$ cat src/rtl/mano_out_port.sv
// Output-device end of the MANO OUTR/FGO interface: owns OUTR and FGO and drains each
// character onto an async serial line (start, WIDTH data bits LSB-first, stop).
module mano_out_port #(
  parameter int unsigned WIDTH        = 8,
  parameter int unsigned CLKS_PER_BIT = 16
) (
  input  logic             clk,
  input  logic             rst,
  input  logic             ld,
  input  logic [WIDTH-1:0] d,
  output logic [WIDTH-1:0] outr,
  output logic             fgo,
  output logic             tx,
  output logic             busy,
  output logic             ovr
);

  localparam int unsigned CntW = (CLKS_PER_BIT > 1) ? $clog2(CLKS_PER_BIT) : 1;
  localparam int unsigned IdxW = (WIDTH > 1) ? $clog2(WIDTH) : 1;
  localparam logic [CntW-1:0] CntMax = CntW'(CLKS_PER_BIT - 1);
  localparam logic [IdxW-1:0] IdxMax = IdxW'(WIDTH - 1);

  typedef enum logic [1:0] {StIdle, StStart, StData, StStop} state_e;

  state_e            state_q, state_d;
  logic [CntW-1:0]   cnt_q, cnt_d;
  logic [IdxW-1:0]   idx_q, idx_d;
  logic [WIDTH-1:0]  outr_q, outr_d;
  logic              fgo_q, fgo_d;
  logic              tx_q, tx_d;
  logic              ovr_q, ovr_d;
  logic              bit_end;
  logic [IdxW-1:0]   idx_inc;

  assign bit_end = (cnt_q == CntMax);
  assign idx_inc = idx_q + IdxW'(1);

  always_comb begin
    state_d = state_q;
    cnt_d   = cnt_q;
    idx_d   = idx_q;
    outr_d  = outr_q;
    fgo_d   = fgo_q;
    tx_d    = tx_q;
    ovr_d   = ovr_q;

    // A load attempt while the previous character is still draining is an overrun.
    if (ld && !fgo_q) begin
      ovr_d = 1'b1;
    end

    unique case (state_q)
      StIdle: begin
        if (ld && fgo_q) begin
          outr_d  = d;
          fgo_d   = 1'b0;
          tx_d    = 1'b0;
          cnt_d   = '0;
          idx_d   = '0;
          state_d = StStart;
        end
      end
      StStart: begin
        if (bit_end) begin
          cnt_d   = '0;
          tx_d    = outr_q[0];
          state_d = StData;
        end else begin
          cnt_d = cnt_q + CntW'(1);
        end
      end
      StData: begin
        if (bit_end) begin
          cnt_d = '0;
          if (idx_q == IdxMax) begin
            // Leave the index at zero so the next frame never starts from a wrapped value.
            idx_d   = '0;
            tx_d    = 1'b1;
            state_d = StStop;
          end else begin
            idx_d = idx_inc;
            tx_d  = outr_q[idx_inc];
          end
        end else begin
          cnt_d = cnt_q + CntW'(1);
        end
      end
      StStop: begin
        if (bit_end) begin
          cnt_d   = '0;
          fgo_d   = 1'b1;
          state_d = StIdle;
        end else begin
          cnt_d = cnt_q + CntW'(1);
        end
      end
      default: state_d = StIdle;
    endcase
  end

  always_ff @(posedge clk or negedge rst) begin
    if (!rst) begin
      state_q <= StIdle;
      cnt_q   <= '0;
      idx_q   <= '0;
      outr_q  <= '0;
      fgo_q   <= 1'b1;
      tx_q    <= 1'b1;
      ovr_q   <= 1'b0;
    end else begin
      state_q <= state_d;
      cnt_q   <= cnt_d;
      idx_q   <= idx_d;
      outr_q  <= outr_d;
      fgo_q   <= fgo_d;
      tx_q    <= tx_d;
      ovr_q   <= ovr_d;
    end
  end

  assign outr = outr_q;
  assign fgo  = fgo_q;
  assign tx   = tx_q;
  assign busy = (state_q != StIdle);
  assign ovr  = ovr_q;

endmodule
$ cat config.mk
export PLATFORM = asap7
export DESIGN_NAME = mano_out_port
export DESIGN_NICKNAME = d
export VERILOG_FILES = /design/src/rtl/mano_out_port.sv
export SDC_FILE = /design/constraint.sdc
export NUM_CORES = 1
export LEC_CHECK = 0
export BUFFER_PORTS_ARGS = -buffer_cell BUFx2_ASAP7_75t_R
export CORE_ASPECT_RATIO = 0.9
export CORE_MARGIN = 1.5
export CORE_UTILIZATION = 53
export CORNER = BC
export CTS_BUF_LIST = BUFx16f_ASAP7_75t_R
export DETAILED_ROUTE_END_ITERATION = 6
export HOLD_SLACK_MARGIN = 12.0
export PLACE_DENSITY = 0.75
export SYNTH_ARGS = -nofsm -noshare
export SYNTH_HDL_FRONTEND = slang
export SYNTH_SLANG_ARGS = --single-unit
$ cat constraint.sdc
# times in ps, capacitances in fF
create_clock -name clk -period 268 [get_ports clk]
set_clock_uncertainty 5 [all_clocks]
set_input_delay 0 -clock clk [delete_from_list [all_inputs] [get_ports clk]]
set_output_delay 0 -clock clk [all_outputs]
set_load 1 [all_outputs]
Word level (Yosys, flattened, before mapping)
Index checks and enable logic that the tools add are counted.
Widths: inputs -> output; s select.
Word-level totals
  input bits: 11
  register bits after elaboration: 20
Operators by class
  reduce and logical (&&, ||, !) cells: 14
  add/sub/neg operators: 2
  $lt $le $gt $ge: 1
  equality and inequality tests: 10
  muxes and demuxes: 22
Operators with widths (number)
  $mux 2: 5
  $ne 2x2->1 const B: 5
  $mux 3: 3
  $mux 4: 2
  $pmux 2 s4: 1
  $pmux 4 s2: 1
  $mux 1: 6
  $pmux 3 s2: 1
  $reduce_and 3->1: 2
  $reduce_bool 2->1: 3
  $reduce_and 5->1: 1
  $add 4x1->4 const B: 1
  $eq 2x2->1 const B: 2
  $eq 4x4->1 const B: 1
  $lt 3x4->1 const B: 1
  $reduce_and 4->1: 1
  $add 3x1->3 const B: 1
  $bmux 1 s3: 1
  $eq 3x3->1 const B: 1
  $pmux 1 s3: 1
  $reduce_bool 3->1: 1
  $reduce_or 3->1: 1
  $eq 2x1->1 const B: 1
  $logic_and 1x1->1: 2
  other kinds (4): 4

Depth between registers and ports, before layout
Gate-level depths: netlist of run 1.
  word-level depth: 6
  gate-level depth with buffers: 7

Least setup slack after synthesis of run 1
No wires, ideal clock.
  kind: reg-to-reg
  from: register state_q[0]
  to: register tx_q, in the netlist tx
  arrival time: 162.5 ps
  path buffers: 1
  data required time: 248.4 ps
  library setup time: 14.6 ps
  cell stages (with the launch flop): 8
  setup slack: 85.8 ps
  path through: DFFASRHQNx1 > AND2x4 > INVx6 > OR3x1 > BUFx6f > AND2x4 > OAI21x1 > OA21x2
Between the ends
  longest elaborated chain between the ends: 3
  elaborated cells on any way between the ends: 9
  those cells by class: 5 x eq/ne; 1 x mux; 3 x reduce/logical
RTL lines
  from (decl): line 25  | state_e state_q, state_d;
  from (signal assigned): line 103  | state_q <= StIdle;
  from (signal assigned): line 111  | state_q <= state_d;
  $eq 2x1->1, or another cell as far along: line 52  | unique case (state_q)
  $ne 2x2->1 (no line) or $reduce_bool 3->1 (tied branches)
  $reduce_and 4->1 (no line)
  to (signal assigned): line 116  | tx_q <= tx_d;
  to (decl): line 30  | logic tx_q, tx_d;
Parallel ways exist; a longest one is shown, timed or not.
A chain may end at the register's enable or synchronous reset.

Worst setup path in the final report of run 1
  from: register state_q[0]
  to: register idx_q[2]
Between the ends
  longest elaborated chain between the ends: 3
  elaborated cells on any way between the ends: 7
  those cells by class: 3 x eq/ne; 1 x mux; 3 x reduce/logical
RTL lines
  $eq 2x2->1 or $logic_not 2->1 (tied branches): line 52
  $ne 2x2->1 (no line) or $reduce_bool 2->1 (tied branches)
  $reduce_and 3->1 (no line)
  to (signal assigned): line 113  | idx_q <= idx_d;
  to (decl): line 27  | logic [IdxW-1:0] idx_q, idx_d;
Parallel ways exist; a longest one is shown, timed or not.

==> results of run 1 <==
-- layout make-up --
cell class | count | area share [%]
tie | 20 | 4.02
sequential | 20 | 34.9
inverter | 20 | 4.36
multi-input combinational | 70 | 32.2
clock buffer | 3 | 4.42
clock inverter | 1 | 0.268
tap | 36 | 4.83
timing repair buffer | 45 | 15.1
-- kinds of logic (layout without fill, tap and decap cells) --
family,count (synthesis),count (layout)
xor gates and xnor gates,2,2
AOI/OAI and AO/OA,30,30
DFF,20,20
buffers and inverters,22,69
other,1,20
and+or+nand+nor,38,38
-- routing by layer --
layer | track usage [%] | vias up | share of wire, %
M5 | 2.29 | 0 | 4.7
M2 | 11.8 | 645 | 36
M4 | 2.77 | 15 | 12
M1 | - | 474 | -
M3 | 10.8 | 77 | 47
M6 | 0 | 0 | 0
M7 | 0 | - | 0
-- layout by cell type, fill, tap and decap left out, types with 2 or more instances in the layout --
master,count
BUFx2,45
DFFASRHQNx1,20
TIEHIx1,20
INVx1,19
AO21x1,15
AND2x2,13
OA21x2,8
NAND2x1,7
OR3x1,3
OAI21x1,3
NOR2x1,3
BUFx16f,3
AND2x4,2
OR2x2,2
XNOR2x2,2
OA211x2,2
-- stage by stage --
stage	setup slack, ps	utilization (%)
finish	64.0	78.2
global route	59.7	78.2
CTS	67.2	78.2
detailed placement	68.8	68.5
global placement	71.8	68.5
floorplan	85.8	-
-- report_power, final --
part	total (mW)	internal, mW	switching, mW
Sequential	0.0686	0.0686	0.00000000000000000818
Clock	0.148	0.103	0.0450
Combinational	0.0156	0.00787	0.00767
-- what timing repair did --
action                                 in CTS  in global routing
endpoints found under the hold margin      32                  0
hold buffers                               23                  0
resized for setup                           0                  0
-- worst paths after layout --
kind	cells after the start	to	slack, ps	from
max	6	idx_q[2]	64	state_q[0]
min	5	outr[1]	15	d[1]
max reg2reg	6	idx_q[2]	64	state_q[0]
min reg2reg	1	cnt_q[0]	42	cnt_q[0]
max in group asynchronous	5	tx	201	rst
min in group asynchronous	5	outr[7]	22	rst
-- state kept, by name, summed over array words and instances, names as in the netlist --
signal	flops
state_q	2
cnt_q	4
ovr	1
fgo	1
outr	8
idx_q	3
tx	1
-- cells in the mapped netlist (all sizes together) --
cell type	count	area share, %
OAI22	1	0.92
NOR2	3	1.7
AND3	1	0.55
INV	20	6.0
OR5	1	0.74
AND2	15	9.0
TIEHI	1	0.28
AO22	1	0.83
OAI21	3	2.2
OR4	2	1.4
OR2	4	2.9
NAND2	7	3.9
XNOR2	2	2.0
DFFASRHQN	20	48
BUF	2	1.8
AO21	15	8.3
OA21	8	5.1
OR3	5	3.1
OA211	2	1.5
-- worst max-delay path, cell delays in order (launching register included) --
cell         delay (ps)
DFFASRHQNx1          55
AND2x4               26
INVx6                 7
OR3x1                41
AND2x2               28
AO21x1               17
OA21x2               16
==> results.yml, run 1 <==
sta:
  final_max_slew_viol_count: 0
  period_needed_ps: 204
  holdWs_ps: 14.6
  max_slew_margin_pct: 79.9
  tns_ps: 0
  rsz0062_at_grt: "false"
  hold_violations: 0
  max_freq_mhz: 4900
  post-route-period-util_pct: 76.1
  tightestPinTransition_ps: 64.3
  setup_viol: 0
setup_path:
  cp-end-kind: "flop"
  path_max_fanout: 11
  path_class: "reg2reg"
  cp.arrival_ps: 223
  start_kind: "flop"
  cp.required_ps: 287
logic_synthesis:
  synth_compound_area_share_pct: 18.8
  yosysSeqAreaShare_pct: 47.8
  synth_xor_area_share_pct: 2.02
  ys_types: 26
  ys_ff_latch: 20
  synth_comb_area_leader: "simple AND/OR/NAND/NOR gates"
  ys_warn_count: 1
  yosys.area_share.simple_pct: 23.3
  synthCells: 113
  synthAdderAreaFrac_pct: 0
  syn-cell-area_um2: 15.9
  avgSynthCellArea_um2: 0.140
clocking:
  postCtsSetupRepairBufs: 0
  clk_pin_slew_ps: 8
  cts_tree: "built"
  cts_num_sinks: 20
  clkLatencyLatePin_ps: 28
  root_buffer: "BUFx16f"
  cts-buffers-inserted: 3
  cts-htree-levels: 1
  cts_buffer_depth: 2
route:
  postRouteAntennaNets: 0
  wl_per_cell_um: 1.40
  wl_m2_um: 108
  via_count: 1211
  drtIter0Drc: 11
  dr.pass1.iters: 2
  wl_m4_um: 35
  drc: 0
  wirelength_um: 301
  wl_m3_um: 141
  vias_per_cell: 5.63
layout:
  stdcell_count: 215
  syn2layout_area_growth_pct: 37.1
  fillers: 141
  design_area_um2: 21.8
  diodes: 0
  seq_area_um2: 7.58
  drive_above_1_share_pct: 46.9
  nets: 191
  multiInputGateArea_um2: 7.00
place:
  hpwl_um: 214
  dpl_cell_area_um2: 19.1
  portBuffers: 22
  gp_congestion: 0.502
  dp_cells: 188
die:
  die_height_um: 8.19
  die-area_um2: 71.8
  die_w_um: 8.77
  ioPinCount: 23
  placementRows: 18
  start_util_pct: 57.0
  coreArea_um2: 27.8
power_and_ir_drop:
  p_total_uw: 233
  powerDensity_nw_per_um2: 10700
  power.leakage_nw: 13.2
  ir_worst_vdd_v: 0.00845
global_routing:
  overflow: 0
  grt_max_degree: 21
  grt_pass1_vias: 1235
  grt_util_all_layers_pct: 5.62
  grt_pass1_wl_um: 523
outcome:
  status: "complete, no violations"
flow_run:
  cap_violations: 0
hold_path:
  hold_class: "in2reg"
Power figures use the tool's default switching activity.
==> inputs of run 2 (changes only) <==
--- a/config.mk
+++ b/config.mk
@@ -5,6 +5,7 @@
 export SDC_FILE = /design/constraint.sdc
 export NUM_CORES = 1
 export LEC_CHECK = 0
+export ABC_AREA = 1
 export BUFFER_PORTS_ARGS = -buffer_cell BUFx2_ASAP7_75t_R
 export CORE_ASPECT_RATIO = 0.9
 export CORE_MARGIN = 1.5
@@ -13,7 +14,7 @@
 export CTS_BUF_LIST = BUFx16f_ASAP7_75t_R
 export DETAILED_ROUTE_END_ITERATION = 6
 export HOLD_SLACK_MARGIN = 12.0
-export PLACE_DENSITY = 0.75
+export PLACE_DENSITY = 0.74
 export SYNTH_ARGS = -nofsm -noshare
 export SYNTH_HDL_FRONTEND = slang
 export SYNTH_SLANG_ARGS = --single-unit
==> constraint.sdc (replaced) <==
# times in ps, capacitances in fF
create_clock -name clk -period 210 [get_ports clk]
set_clock_uncertainty 5 [all_clocks]
set_input_delay 0 -clock clk [delete_from_list [all_inputs] [get_ports clk]]
set_output_delay 0 -clock clk [all_outputs]
set_load 1 [all_outputs]
==> results.yml, run 2 <==
logic_synthesis:
  syn-cell-area_um2: 16.9
  ys_warn_count: 1
  synthTopCellsByArea: "DFFASRHQNx1 45%, NOR2x1 9.3%, AO21x1 6.2%, INVx1 6.2%, NOR3x1 5.7%"
  yosysMostFrequentCell: "INVx1"
  ys_ff_latch: 20
  avgSynthCellArea_um2: 0.139
  yosysSeqAreaShare_pct: 44.8
  synthDominantCellAreaShare_pct: 44.8
  ys_types: 26
  synthTopCellsByCount: "24 x INVx1, 20 x DFFASRHQNx1, 18 x NOR2x1"
  synth_top_cell_by_area: "DFFASRHQNx1"
  synth_flop_cell: "DFFASRHQNx1"
  async_reset_ff_share_pct: 100
  synthCells: 122
setup_path:
  crit_buf_inv: 3
  start_kind: "flop"
  cp.arrival_ps: 208
  cp.required_ps: 221
  path_class: "reg2reg"
  cp_slowest_stage_delay_ps: 55
  cp_top_family: "simple AND/OR/NAND/NOR gates"
  regToRegSetupSlack_ps: 13
  slowest_stage: "DFFASRHQNx1"
  cp-end-kind: "flop"
  path_max_fanout: 17
  worstPathCellList: "NAND2x2 > INVx3 > AND3x1 > BUFx3 > NOR2x1 > AO21x1 > BUFx2"
clocking:
  cts_num_sinks: 20
  postCtsSetupRepairBufs: 0
  cts-htree-levels: 1
  cts_tree: "built"
  hold_buffers: 31
  cts-buffers-inserted: 3
  root_buffer: "BUFx16f"
  cts_buffer_depth: 2
  clk_pin_slew_ps: 9
  clkLatencyLatePin_ps: 29
  cts_resized: 0
flow_run:
  cap_violations: 0
die:
  coreArea_um2: 30.5
  placementRows: 19
  ioPinCount: 23
  start_util_pct: 55.5
  die-area_um2: 74.9
  die_height_um: 8.36
  die_w_um: 8.96
layout:
  final_cell_mix: "53 x BUFx2, 24 x INVx1, 20 x DFFASRHQNx1, 20 x TIEHIx1, 18 x NOR2x1"
  diodes: 0
  mostFrequentLayoutCell: "BUFx2"
  multiInputGateArea_um2: 7.55
  nets: 209
  syn2layout_area_growth_pct: 38.5
  seq_area_um2: 7.58
  largest_reg_flops: 8
  drive_above_1_share_pct: 36.5
  fillers: 148
route:
  postRouteAntennaNets: 0
  dr.pass1.iters: 2
  wl_per_cell_um: 1.33
  vias_per_cell: 5.37
  drc: 0
  drtIter0Drc: 23
  via_count: 1262
  wirelength_um: 313
sta:
  period_needed_ps: 197
  setup_viol: 0
  max_slew_margin_pct: 75.6
  post-route-period-util_pct: 93.7
  final_max_slew_viol_count: 0
  tns_ps: 0
  tightestPinTransition_ps: 78.1
  hold_violations: 0
  rsz0062_at_grt: "false"
  setup_slack_ps: 13.2
  max_freq_mhz: 5080
power_and_ir_drop:
  power.leakage_nw: 11.4
  powerDensity_nw_per_um2: 39800
  ir_worst_vdd_v: 0.00985
place:
  gp_congestion: 0.486
  place_ws_ps: 28.8
  hpwl_um: 230
  portBuffers: 22
global_routing:
  grt_pass1_wl_um: 542
  grt_max_degree: 21
  grt_pass1_vias: 1264
  overflow: 0
  grt_util_all_layers_pct: 5.76
outcome:
  status: "complete, no violations"
hold_path:
  hold_class: "in2reg"
## run 2: cell count changes in the layout (fill, tap and decap cells not counted), moves of 5 or more
| cell | change |
|---|---|
| BUFx2 | +8 |
| NOR3x1 | +6 |
| INVx1 | +5 |
| OA21x2 | -7 |
| NOR2x1 | +15 |
| AND2x2 | -10 |
## run 2: report_power, final
group / total (mW) / switching (mW) / internal, mW
combinational: 0.428 / 0.213 / 0.215
clock: 0.190 / 0.0577 / 0.132
sequential: 0.315 / 0.0834 / 0.232
## run 2: per-layer routing
layer | GRT usage, % | wire length (um) | part of all wire [%] | vias to the layer above
M1 | - | - | - | 508
M3 | 11.5 | 147 | 47 | 62
M6 | 0 | 0 | 0 | 0
M2 | 11.7 | 120 | 38 | 675
M4 | 2.17 | 28 | 8.9 | 17
M5 | 2.91 | 18 | 5.8 | 0
M7 | 0 | 0 | 0 | -
## run 2: kinds of logic after synthesis
| kind of cell | count (synthesis) | synth area share (%) |
|---|---|---|
| DFF | 20 | 44.8 |
| other | 1 | 0.258 |
| and+or+nand+nor | 43 | 26.4 |
| xor gates and xnor gates | 2 | 1.89 |
| buffers and inverters | 30 | 10.3 |
| AOI/OAI and AO/OA | 26 | 16.3 |
## run 2: area by class of cell
type / instances / area share (%)
clock buffer: 3 / 4.10
clock inverter: 1 / 0.249
inverter: 26 / 5.04
multi-input combinational: 71 / 32.2
sequential: 20 / 32.3
tap: 38 / 4.73
tie: 20 / 3.73
timing repair buffer: 56 / 17.6
## run 2: path summary, 6_finish.rpt
path                             from          to  cells past startpoint
max in group asynchronous         rst         fgo                      5
setup / recovery           state_q[1]     outr[0]                      7
setup reg to reg           state_q[1]     outr[0]                      7
hold / removal                   d[3]     outr[3]                      5
hold reg to reg              idx_q[2]    idx_q[2]                      1
min in group asynchronous         rst  state_q[0]                      5
## run 2: metrics by stage
stage | power, mW | utilization (%) | std cells | hold WS, ps | instance area (um^2)
4_1_cts | 0.935 | 76.9 | 235 | 14.4 | 23.4
5_1_grt | 0.966 | 76.9 | 235 | 15.0 | 23.4
3_3_place_gp | 0.695 | 66.2 | 200 | 5.52 | 20.2
2_1_floorplan | 0.618 | - | 141 | -30.8 | 17.8
6_report | 0.933 | 76.9 | 235 | 14.4 | 23.4
3_5_place_dp | 0.702 | 66.2 | 200 | 5.61 | 20.2
## run 2: worst min-delay path: stages
cell and delay, ps:
BUFx2 10, BUFx2 12, BUFx2 12, AO21x1 13, BUFx2 12
